==> config.mk <==
export PLATFORM = ihp-sg13g2
export DESIGN_NAME = instruction_fetch
export DESIGN_NICKNAME = d
export VERILOG_FILES = /design/src/rtl/instruction_fetch_pkg.sv /design/src/rtl/instruction_fetch_fifo.sv /design/src/rtl/instruction_fetch.sv
export SDC_FILE = /design/constraint.sdc
export NUM_CORES = 1
export LEC_CHECK = 0
export ABC_AREA = 1
export BUFFER_PORTS_ARGS = -buffer_cell sg13g2_buf_4
export CORE_MARGIN = 25
export CORE_UTILIZATION = 55
export CTS_BUF_LIST = sg13g2_buf_16
export DETAILED_ROUTE_END_ITERATION = 16
export PLACE_DENSITY_LB_ADDON = 0.15
export SYNTH_ARGS = -nofsm -noshare
export SYNTH_HDL_FRONTEND = slang
export SYNTH_HIERARCHICAL = 1
export SYNTH_SLANG_ARGS = --single-unit
export TNS_END_PERCENT = 30
==> constraint.sdc <==
create_clock -name clk -period 3.46 [get_ports clk]
set_clock_uncertainty 0.1 [all_clocks]
set_input_delay 0.346 -clock clk [delete_from_list [all_inputs] [get_ports clk]]
set_output_delay 0.346 -clock clk [all_outputs]
set_load 0.05 [all_outputs]
==> src/rtl/instruction_fetch_pkg.sv <==
// Shared fetch/decode constants: instruction width and opcode field.
package instruction_fetch_pkg;

  localparam int INSTR_W = 32;
  localparam int OPCODE_MSB = 31;
  localparam int OPCODE_LSB = 28;
  localparam logic [3:0] OP_HALT = 4'hF;

endpackage

==> src/rtl/instruction_fetch_fifo.sv <==
// Synchronous FIFO of {instr, pc} entries; flush wins over push.
module fetch_fifo #(
  parameter int DEPTH = 2,
  parameter int W = 64
) (
  input  logic                       clk,
  input  logic                       rst,
  input  logic                       push,
  input  logic                       pop,
  input  logic                       flush,
  input  logic [W-1:0]               wdata,
  output logic [W-1:0]               head,
  output logic [$clog2(DEPTH):0]     count
);

  localparam int PW = $clog2(DEPTH);
  localparam int CW = PW + 1;

  logic [W-1:0]  mem_q [DEPTH];
  logic [PW-1:0] rd_q, wr_q;
  logic [CW-1:0] cnt_q;
  logic          do_pop;

  assign do_pop = pop && (cnt_q != '0);
  assign head   = mem_q[rd_q];
  assign count  = cnt_q;

  always_ff @(posedge clk) begin
    if (rst || flush) begin
      rd_q  <= '0;
      wr_q  <= '0;
      cnt_q <= '0;
    end else begin
      if (push) wr_q <= wr_q + 1'b1;
      if (do_pop) rd_q <= rd_q + 1'b1;
      cnt_q <= cnt_q + CW'(push) - CW'(do_pop);
    end
  end

  always_ff @(posedge clk) begin
    if (!rst && !flush && push) mem_q[wr_q] <= wdata;
  end

endmodule

==> src/rtl/instruction_fetch.sv <==
// Fetch stage: PC, imem requests, instruction buffer, redirect, HALT.
// IFETCH_PERF_CNT_EN adds perf_fetched / perf_bubbles counters.
module instruction_fetch
  import instruction_fetch_pkg::*;
#(
  parameter int                ADDR_W     = 32,
  parameter logic [ADDR_W-1:0] RESET_PC   = '0,
  parameter int                FIFO_DEPTH = 2
) (
  input  logic               clk,
  input  logic               rst,
  output logic               imem_req,
  output logic [ADDR_W-1:0]  imem_addr,
  input  logic [INSTR_W-1:0] imem_rdata,
  input  logic               redirect_valid,
  input  logic [ADDR_W-1:0]  redirect_pc,
  output logic [INSTR_W-1:0] instr,
  output logic [ADDR_W-1:0]  instr_pc,
  output logic               instr_valid,
  input  logic               instr_ready,
  output logic               halted
`ifdef IFETCH_PERF_CNT_EN
  ,
  output logic [31:0]        perf_fetched,
  output logic [31:0]        perf_bubbles
`endif
);

  localparam int CW = $clog2(FIFO_DEPTH) + 1;
  localparam int OW = CW + 1;
  localparam int EW = INSTR_W + ADDR_W;

  logic [ADDR_W-1:0] pc_q, pc_d;
  logic [ADDR_W-1:0] tag_q, tag_d;
  logic              inflight_q, inflight_d;
  logic              halted_q, halted_d;
  logic [CW-1:0]     count;
  logic [EW-1:0]     head;
  logic [OW-1:0]     occ;
  logic              pop, push, is_halt;

  assign instr_valid = count != '0;
  assign pop = instr_valid && instr_ready;

  // occupancy the FIFO will reach once the pending response lands
  assign occ = OW'(count) + OW'(inflight_q) - OW'(pop);

  assign imem_req = !rst && !halted_q && !redirect_valid
                 && (occ < OW'(FIFO_DEPTH));
  assign imem_addr = pc_q;

  assign push = inflight_q && !redirect_valid && !halted_q;
  assign is_halt = imem_rdata[OPCODE_MSB:OPCODE_LSB] == OP_HALT;

  always_comb begin
    pc_d       = pc_q;
    tag_d      = tag_q;
    inflight_d = imem_req;
    halted_d   = halted_q;
    if (redirect_valid) begin
      pc_d     = redirect_pc;
      halted_d = 1'b0;
    end else begin
      if (imem_req) begin
        pc_d  = pc_q + 1'b1;
        tag_d = pc_q;
      end
      if (push && is_halt) halted_d = 1'b1;
    end
  end

  always_ff @(posedge clk) begin
    if (rst) begin
      pc_q       <= RESET_PC;
      tag_q      <= '0;
      inflight_q <= 1'b0;
      halted_q   <= 1'b0;
    end else begin
      pc_q       <= pc_d;
      tag_q      <= tag_d;
      inflight_q <= inflight_d;
      halted_q   <= halted_d;
    end
  end

  fetch_fifo #(
    .DEPTH (FIFO_DEPTH),
    .W     (EW)
  ) u_fifo (
    .clk   (clk),
    .rst   (rst),
    .push  (push),
    .pop   (pop),
    .flush (redirect_valid),
    .wdata ({imem_rdata, tag_q}),
    .head  (head),
    .count (count)
  );

  assign instr    = instr_valid ? head[EW-1:ADDR_W] : '0;
  assign instr_pc = instr_valid ? head[ADDR_W-1:0] : '0;
  assign halted   = halted_q;

`ifdef IFETCH_PERF_CNT_EN
  logic [31:0] fetched_q, bubbles_q;

  always_ff @(posedge clk) begin
    if (rst) begin
      fetched_q <= '0;
      bubbles_q <= '0;
    end else begin
      if (pop) fetched_q <= fetched_q + 1'b1;
      if (instr_ready && !instr_valid && !halted_q)
        bubbles_q <= bubbles_q + 1'b1;
    end
  end

  assign perf_fetched = fetched_q;
  assign perf_bubbles = bubbles_q;
`endif

endmodule
==> impl_metrics.sql, run 1 <==
INSERT INTO impl_metrics (metric_group, metric, value, unit) VALUES
('synthesis', 'ys_ff_latch', '199', ''),
('power_and_ir_drop', 'swShare', '16.4', '%'),
('global_routing', 'first_global_vias', '8262', ''),
('layout', 'antenna_cells_inserted', '0', ''),
('timing', 'setup_viol', '0', ''),
('place', 'gp_congestion', '0.542', ''),
('layout', 'layout.filler_cells', '1440', ''),
('clock_network', 'clk-insertion-delay-late', '0.29', 'ns'),
('global_routing', 'groute.usage.overall', '8.50', '%'),
('power_and_ir_drop', 'post-layout-total-power', '6790', 'µW'),
('timing', 'hold_viol_final', '0', ''),
('clock_network', 'clock_root_buffer', 'sg13g2_buf_16', ''),
('status', 'violations_in_the_final_reports', 'fanout limit', ''),
('status', 'status', 'complete, but fails checks', ''),
('power_and_ir_drop', 'seq_power_share', '50.7', '%'),
('synthesis', 'count_of_cell_types_in_the_netlist', '28', ''),
('synthesis', 'avgSynthCellArea', '17.1', 'µm²'),
('power_and_ir_drop', 'clkPwrFrac', '42.0', '%'),
('global_routing', 'antenna_found_initial', '0', ''),
('die', 'tapcells_inserted', '0', ''),
('global_routing', 'pin_count_of_the_biggest_net_entering_global_routing', '17', ''),
('worst_hold_path', 'worst_hold_stages', '2', ''),
('die', 'die_width', '230', 'µm'),
('critical_path', 'cp-end-kind', 'flop', ''),
('timing', 'worst_slack', '0.655', 'ns'),
('power_and_ir_drop', 'cellInternalPower', '5680', 'µW'),
('timing', 'setup-tns-final', '0', 'ns'),
('timing', 'rsz0062_at_grt', 'no', ''),
('die', 'num_rows', '47', ''),
('layout', 'flow.area_growth_from_synthesis', '31.3', '%'),
('layout', 'layout.nets', '1547', ''),
('drt', 'routed_via_density', '5.24', ''),
('synthesis', 'ys_seq_area_share', '54.5', '%'),
('timing', 'fanout_violations', '1', ''),
('power_and_ir_drop', 'combinationalPowerShare', '7.2', '%'),
('place', 'placedInstanceArea', '0.0212', 'mm²'),
('critical_path', 'worst-r2r-setup-slack', '0.65', 'ns'),
('clock_network', 'post-cts-setup-buffers', '0', ''),
('timing', 'report.final.slew_viol_count', '0', ''),
('place', 'placement.io_buffers', '166', ''),
('drt', 'drt-initial-drc-count', '343', ''),
('timing', 'finalCriticalPeriod', '2.81', 'ns'),
('die', 'design.core.area', '0.0319', 'mm²'),
('global_routing', 'grt-ovfl-total', '0', ''),
('timing', 'worstMarginPinSlew', '0.404', 'ns'),
('timing', 'finalCritPeriodShare', '81.1', '%'),
('drt', 'drt_wl_total', '33.6', 'mm'),
('power_and_ir_drop', 'power.ir.vdd_worst', '0.00587', 'V'),
('clock_network', 'clock-sinks', '199', ''),
('clock_network', 'path_clk_slew', '0.02', 'ns'),
('clock_network', 'cts-root-to-sink-buffers', '3', ''),
('layout', 'layout.cell_area.non_filler', '0.0235', 'mm²'),
('timing', 'timing.fmax', '357', 'MHz'),
('run', 'drv.max_cap_violation_count', '0', ''),
('drt', 'post_dr_wirelength_cell', '22.6', 'µm'),
('clock_network', 'cts_resized', '0', ''),
('drt', 'antenna_violating_nets_post_route', '0', ''),
('critical_path', 'cp_data_required_time', '3.52', 'ns'),
('worst_hold_path', 'worstHoldPathType', 'primary input to flop', ''),
('critical_path', 'worst-endpoint-arrival', '2.86', 'ns'),
('global_routing', 'grt_first_pass_wirelength', '52.7', 'mm'),
('power_and_ir_drop', 'netSwitchingPower', '1110', 'µW'),
('synthesis', 'yosysWarnings', '4', ''),
('power_and_ir_drop', 'total_leakage_power', '0.698', 'µW'),
('die', 'design.portCount', '167', ''),
('drt', 'dr_total_vias', '7779', ''),
('timing', 'timing.max_slew.rel_slack', '83.9', '%'),
('clock_network', 'cts_inserted_buffers', '49', ''),
('die', 'die_h', '230', 'µm'),
('layout', 'highest_count_cells_in_the_layout_ignoring_fill_and_taps', 'sg13g2_dfrbpq_1 (199), sg13g2_tiehi (199), sg13g2_nand2_1 (171), sg13g2_buf_4 (166), sg13g2_o21ai_1 (165)', ''),
('drt', 'dr.pass1.iters', '4', '');
-- cell type report --
type                            instances  area, µm²  share of cell area [%]
Timing Repair Buffer                  254       3050                    13.0
Multi-Input combinational cell        651       6310                    26.9
Sequential cell                       199       9750                    41.5
Clock inverter                          7       38.1                   0.162
Tie cell                              199       1440                    6.15
Inverter                              125        680                    2.90
Clock buffer                           49       2220                    9.46
-- power groups by stage --
| stage | Combinational, µW | Sequential (µW) | Clock [µW] |
|---|---|---|---|
| 2_1_floorplan | 318 | 3480 | 0 |
| 3_3_place_gp | 477 | 3460 | 0 |
| 3_5_place_dp | 483 | 3470 | 0 |
| 4_1_cts | 491 | 3450 | 2880 |
| 5_1_grt | 541 | 3460 | 2980 |
| 6_report | 492 | 3450 | 2850 |
-- state kept, by name, indices dropped and copies added, names as in the netlist, named ones only --
name,count
imem_addr,32
u_fifo/rd_q,1
u_fifo/count,2
u_fifo/wr_q,1
tag_q,32
u_fifo/mem_q,128
halted,1
inflight_q,1
-- cell usage after synthesis --
master / number / area [µm²]
sg13g2_nor2b_2: 3 / 38.1
sg13g2_nand3b_1: 2 / 25.4
sg13g2_nor2_2: 1 / 10.9
sg13g2_dfrbpq_1: 199 / 9750
sg13g2_inv_1: 125 / 680
sg13g2_a22oi_1: 27 / 293
sg13g2_a221oi_1: 2 / 29.0
sg13g2_nor2_1: 20 / 145
sg13g2_xor2_1: 1 / 14.5
sg13g2_buf_4: 3 / 43.5
sg13g2_o21ai_1: 165 / 1500
sg13g2_a21oi_1: 68 / 617
sg13g2_nor3_1: 3 / 27.2
sg13g2_nand2b_1: 5 / 45.4
sg13g2_buf_2: 7 / 63.5
sg13g2_nor2b_1: 68 / 617
sg13g2_buf_1: 30 / 218
sg13g2_mux2_1: 64 / 1160
sg13g2_nor3_2: 5 / 81.6
sg13g2_buf_8: 19 / 448
sg13g2_xnor2_1: 5 / 72.6
sg13g2_or2_1: 1 / 9.07
sg13g2_nand4_1: 8 / 87.1
sg13g2_tiehi: 2 / 14.5
sg13g2_buf_16: 8 / 363
sg13g2_nand2_1: 171 / 1240
sg13g2_nand2_2: 2 / 21.8
sg13g2_nand3_1: 30 / 272
-- critical path, stage by stage, from the launching register on --
cell and delay [ns]:
sg13g2_dfrbpq_1 0.24, sg13g2_nand2_2 0.10, sg13g2_nor3_2 0.13, sg13g2_nand4_1 0.26, sg13g2_nor3_2 0.14, sg13g2_nand4_1 0.24, sg13g2_nor3_2 0.13, sg13g2_nand4_1 0.26
sg13g2_nor3_2 0.13, sg13g2_nand4_1 0.23, sg13g2_nor3_2 0.28, sg13g2_nand4_1 0.22, sg13g2_nand2_1 0.09, sg13g2_nand2_1 0.06, sg13g2_a21oi_1 0.06
-- per-stage QoR --
step	hold slack [ns]	utilization, %	std cells
floorplan	0.163	-	1241
global placement	0.175	66.6	1428
detailed placement	0.177	66.6	1428
CTS	0.0991	73.6	1484
global route	0.0935	73.6	1484
finish	0.119	73.6	1484
-- metal layers --
layer / wire length, µm / up-vias / GRT usage (%)
Metal1: - / 4275 / -
Metal2: 17300 / 3426 / 20.1
Metal3: 15900 / 76 / 14.4
Metal4: 395 / 2 / 0
Metal5: 6 / - / 0
-- worst paths after layout --
kind,start,end
hold / removal,rst,imem_addr[13]$_SDFFE_PP0P_
hold reg to reg,tag_q[4]$_SDFFE_PP0P_,tag_q[4]$_SDFFE_PP0P_
setup / recovery,imem_addr[1]$_SDFFE_PP0P_,imem_addr[29]$_SDFFE_PP0P_
setup reg to reg,imem_addr[1]$_SDFFE_PP0P_,imem_addr[29]$_SDFFE_PP0P_
-- cells by family after synthesis --
logic type      after synthesis  synth area share, %
simple gates                319                 14.7
compound gates              262                 13.6
flops                       199                 54.5
buf+inv                     192                 10.2
mux                          64                 6.49
xor+xnor                      6                0.487
other cells                   2               0.0812
No activity file was read; power rests on OpenSTA's default activity.
==> inputs of run 2 (changes only) <==
- ABC_AREA: 1 -> 0
- clock period: 3.46 -> 2.7 ns (I/O delays scaled with it)
==> run 2 against run 1 <==
Compared with the run above:
- largest cell class unchanged
- die area grew 1.0%
- core utilization grew 0.14 points
- global-route usage grew 0.39 points
- via count is 7.3% lower
- the run still ends with fanout limit unresolved
- count of clock-buffer cells in the layout did not move
- cell area increased by 1.0%
- sequential share of layout area is 0.41 points lower
- worst hold slack worse by 0.065 ns
- critical path depth is 8 lower
==> impl_metrics.sql, run 2 <==
INSERT INTO impl_metrics (metric_group, metric, value, unit) VALUES
('worst_hold_path', 'worstHoldPathType', 'primary input to flop', ''),
('clock_network', 'cts_tree', 'done', ''),
('power_and_ir_drop', 'total_leakage_power', '0.724', 'µW'),
('layout', 'regMostFlops', 'u_fifo/mem_q', ''),
('die', 'die_width', '232', 'µm'),
('timing', 'timing.max_slew.rel_slack', '84.1', '%'),
('layout', 'max_reg_flops', '128', ''),
('clock_network', 'clock-sinks', '199', ''),
('die', 'die_h', '232', 'µm'),
('synthesis', 'synth_top_flop_cell', 'sg13g2_dfrbpq_1', ''),
('run', 'drv.max_cap_violation_count', '0', ''),
('global_routing', 'first_global_vias', '7782', ''),
('die', 'fp.dieArea', '0.0536', 'mm²'),
('synthesis', 'synth_top_cell_area_share', '53.8', '%'),
('drt', 'drt_drc_violations_left', '0', ''),
('layout', 'layout.filler_cells', '1345', ''),
('layout', 'flow.area_growth_from_synthesis', '30.9', '%'),
('clock_network', 'cts-root-to-sink-buffers', '3', ''),
('clock_network', 'post-cts-setup-buffers', '0', ''),
('timing', 'fanout_violations', '1', ''),
('synthesis', 'count_of_cell_types_in_the_netlist', '37', ''),
('synthesis', 'syn-cell-area', '0.0181', 'mm²'),
('drt', 'antenna_violating_nets_post_route', '0', ''),
('synthesis', 'avgSynthCellArea', '21.0', 'µm²'),
('global_routing', 'antenna_found_initial', '0', ''),
('die', 'design.core.area', '0.0321', 'mm²'),
('layout', 'multiInputGateArea', '0.00719', 'mm²'),
('synthesis', 'post-synth-top-area-cell', 'sg13g2_dfrbpq_1', ''),
('die', 'num_rows', '47', ''),
('timing', 'hold_viol_final', '0', ''),
('drt', 'metal2_length', '19.1', 'mm'),
('timing', 'report.final.slew_viol_count', '0', ''),
('place', 'placedInstanceArea', '0.0215', 'mm²'),
('status', 'status', 'complete, but fails checks', ''),
('timing', 'finalCriticalPeriod', '1.95', 'ns'),
('layout', 'antenna_cells_inserted', '0', ''),
('status', 'violations_in_the_final_reports', 'fanout limit', ''),
('clock_network', 'htree_num_levels', '5', ''),
('power_and_ir_drop', 'pwr_density_cell', '365', 'mW/mm²'),
('place', 'gp_congestion', '0.532', ''),
('drt', 'routed_via_density', '5.57', ''),
('drt', 'dr_total_vias', '7210', ''),
('die', 'design.portCount', '167', ''),
('timing', 'timing.fmax', '513', 'MHz'),
('timing', 'rsz0062_at_grt', 'no', ''),
('place', 'dpl.hpwl', '27.8', 'mm'),
('layout', 'post_route_cells_drive_above_1_share', '17.8', '%'),
('clock_network', 'clk-insertion-delay-late', '0.29', 'ns'),
('synthesis', 'postSynthCellCount', '863', ''),
('clock_network', 'cts_hold_buffers', '0', ''),
('layout', 'highest_count_cells_in_the_layout_ignoring_fill_and_taps', 'sg13g2_dfrbpq_1 (199), sg13g2_tiehi (199), sg13g2_mux2_1 (197), sg13g2_buf_4 (167), sg13g2_nand2_1 (77)', ''),
('clock_network', 'path_clk_slew', '0.02', 'ns'),
('drt', 'drt_wl_total', '36.1', 'mm'),
('synthesis', 'ys_seq_area_share', '53.8', '%'),
('synthesis', 'yosysWarnings', '4', ''),
('clock_network', 'cts_resized', '0', ''),
('global_routing', 'grt-ovfl-total', '0', ''),
('layout', 'layout.cell_area.non_filler', '0.0237', 'mm²'),
('critical_path', 'critical_path.max_fanout', '7', ''),
('critical_path', 'cp_data_required_time', '2.74', 'ns'),
('synthesis', 'ys_ff_latch', '199', ''),
('timing', 'finalCritPeriodShare', '72.3', '%'),
('synthesis', 'synth_commonest_cells', 'sg13g2_dfrbpq_1 (199), sg13g2_mux2_1 (197), sg13g2_nand2_1 (77), sg13g2_and2_1 (74), sg13g2_a21oi_1 (64)', ''),
('critical_path', 'worst-setup-path-type', 'flop to flop', ''),
('clock_network', 'cts_inserted_buffers', '49', ''),
('critical_path', 'worst-endpoint-arrival', '1.99', 'ns'),
('place', 'placement.io_buffers', '166', ''),
('global_routing', 'groute.usage.overall', '8.88', '%'),
('critical_path', 'cp-end-kind', 'flop', ''),
('timing', 'worstMarginPinSlew', '0.399', 'ns'),
('global_routing', 'pin_count_of_the_biggest_net_entering_global_routing', '17', ''),
('drt', 'post_dr_wirelength_cell', '27.9', 'µm'),
('layout', 'layout.nets', '1357', ''),
('drt', 'drt-initial-drc-count', '313', ''),
('layout', 'seqCellArea', '0.00975', 'mm²'),
('clock_network', 'clock_root_buffer', 'sg13g2_buf_16', ''),
('drt', 'dr.pass1.iters', '4', ''),
('synthesis', 'synth.area.top_cells', 'sg13g2_dfrbpq_1 (54%), sg13g2_mux2_1 (20%), sg13g2_and2_1 (3.7%)', ''),
('synthesis', 'synth_most_common_cell', 'sg13g2_dfrbpq_1', ''),
('drt', 'metal3WireLength', '16.4', 'mm'),
('die', 'initial_utilization', '56.4', '%'),
('timing', 'setup-tns-final', '0', 'ns'),
('critical_path', 'start_kind', 'flop', ''),
('timing', 'setup_viol', '0', ''),
('die', 'tapcells_inserted', '0', ''),
('power_and_ir_drop', 'power.ir.vdd_worst', '0.00514', 'V'),
('global_routing', 'grt_first_pass_wirelength', '55.9', 'mm'),
('drt', 'wl_metal4', '564', 'µm');
-- run 2: final timing paths --
kind	from	endpoint	slack [ns]	depth (start not counted)
max	imem_addr[1]$_SDFFE_PP0P_	imem_addr[12]$_SDFFE_PP0P_	0.75	6
min	redirect_pc[10]	imem_addr[10]$_SDFFE_PP0P_	0.05	3
max reg2reg	imem_addr[1]$_SDFFE_PP0P_	imem_addr[12]$_SDFFE_PP0P_	0.75	6
min reg2reg	tag_q[19]$_SDFFE_PP0P_	tag_q[19]$_SDFFE_PP0P_	0.21	2
-- run 2: power by group --
part	internal [µW]	switching (µW)
clock	2640	1030
combinational	295	277
sequential	4300	106
-- run 2: cell type report --
type	count	area share (%)
Timing Repair Buffer	245	12.6
Clock buffer	49	9.37
Inverter	14	0.329
Sequential cell	199	41.1
Multi-Input combinational cell	581	30.3
Clock inverter	7	0.161
Tie cell	199	6.09
-- run 2: layer usage --
metal   global-route usage (%)  up-vias  part of all wire, %
Metal5                       0        -                0.044
Metal1                       -     3851                    -
Metal3                    14.5       85                   45
Metal2                    21.7     3272                   53
Metal4                       0        2                  1.6
-- run 2: worst max-delay path, stage by stage, from the launching register on --
cell and delay [ns]:
sg13g2_dfrbpq_1 0.28, sg13g2_and4_2 0.25, sg13g2_nand4_1 0.37, sg13g2_nor3_2 0.34, sg13g2_buf_1 0.23, sg13g2_a21oi_1 0.10
sg13g2_nor4_1 0.14
-- run 2: logic make-up (layout without fill, tap and decap cells) --
logic type | Yosys count | count (layout) | synth area share (%)
AOI/OAI and AO/OA | 122 | 122 | 6.45
xor gates and xnor gates | 10 | 10 | 0.801
buffers and inverters | 81 | 315 | 6.43
DFF | 199 | 199 | 53.8
muxes | 197 | 197 | 19.7
other | 2 | 199 | 0.0801
and+or+nand+nor | 252 | 252 | 12.7
-- run 2: per-stage QoR --
step	utilization, %	hold slack, ns	power, µW	setup slack (ns)	std cells
floorplan	-	0.187	4800	1.05	1060
global placement	66.8	0.202	4990	0.824	1238
detailed placement	66.8	0.207	5000	0.814	1238
CTS	73.8	0.0295	8690	0.703	1294
global route	73.8	0.0252	8880	0.587	1294
finish	73.8	0.0539	8650	0.749	1294
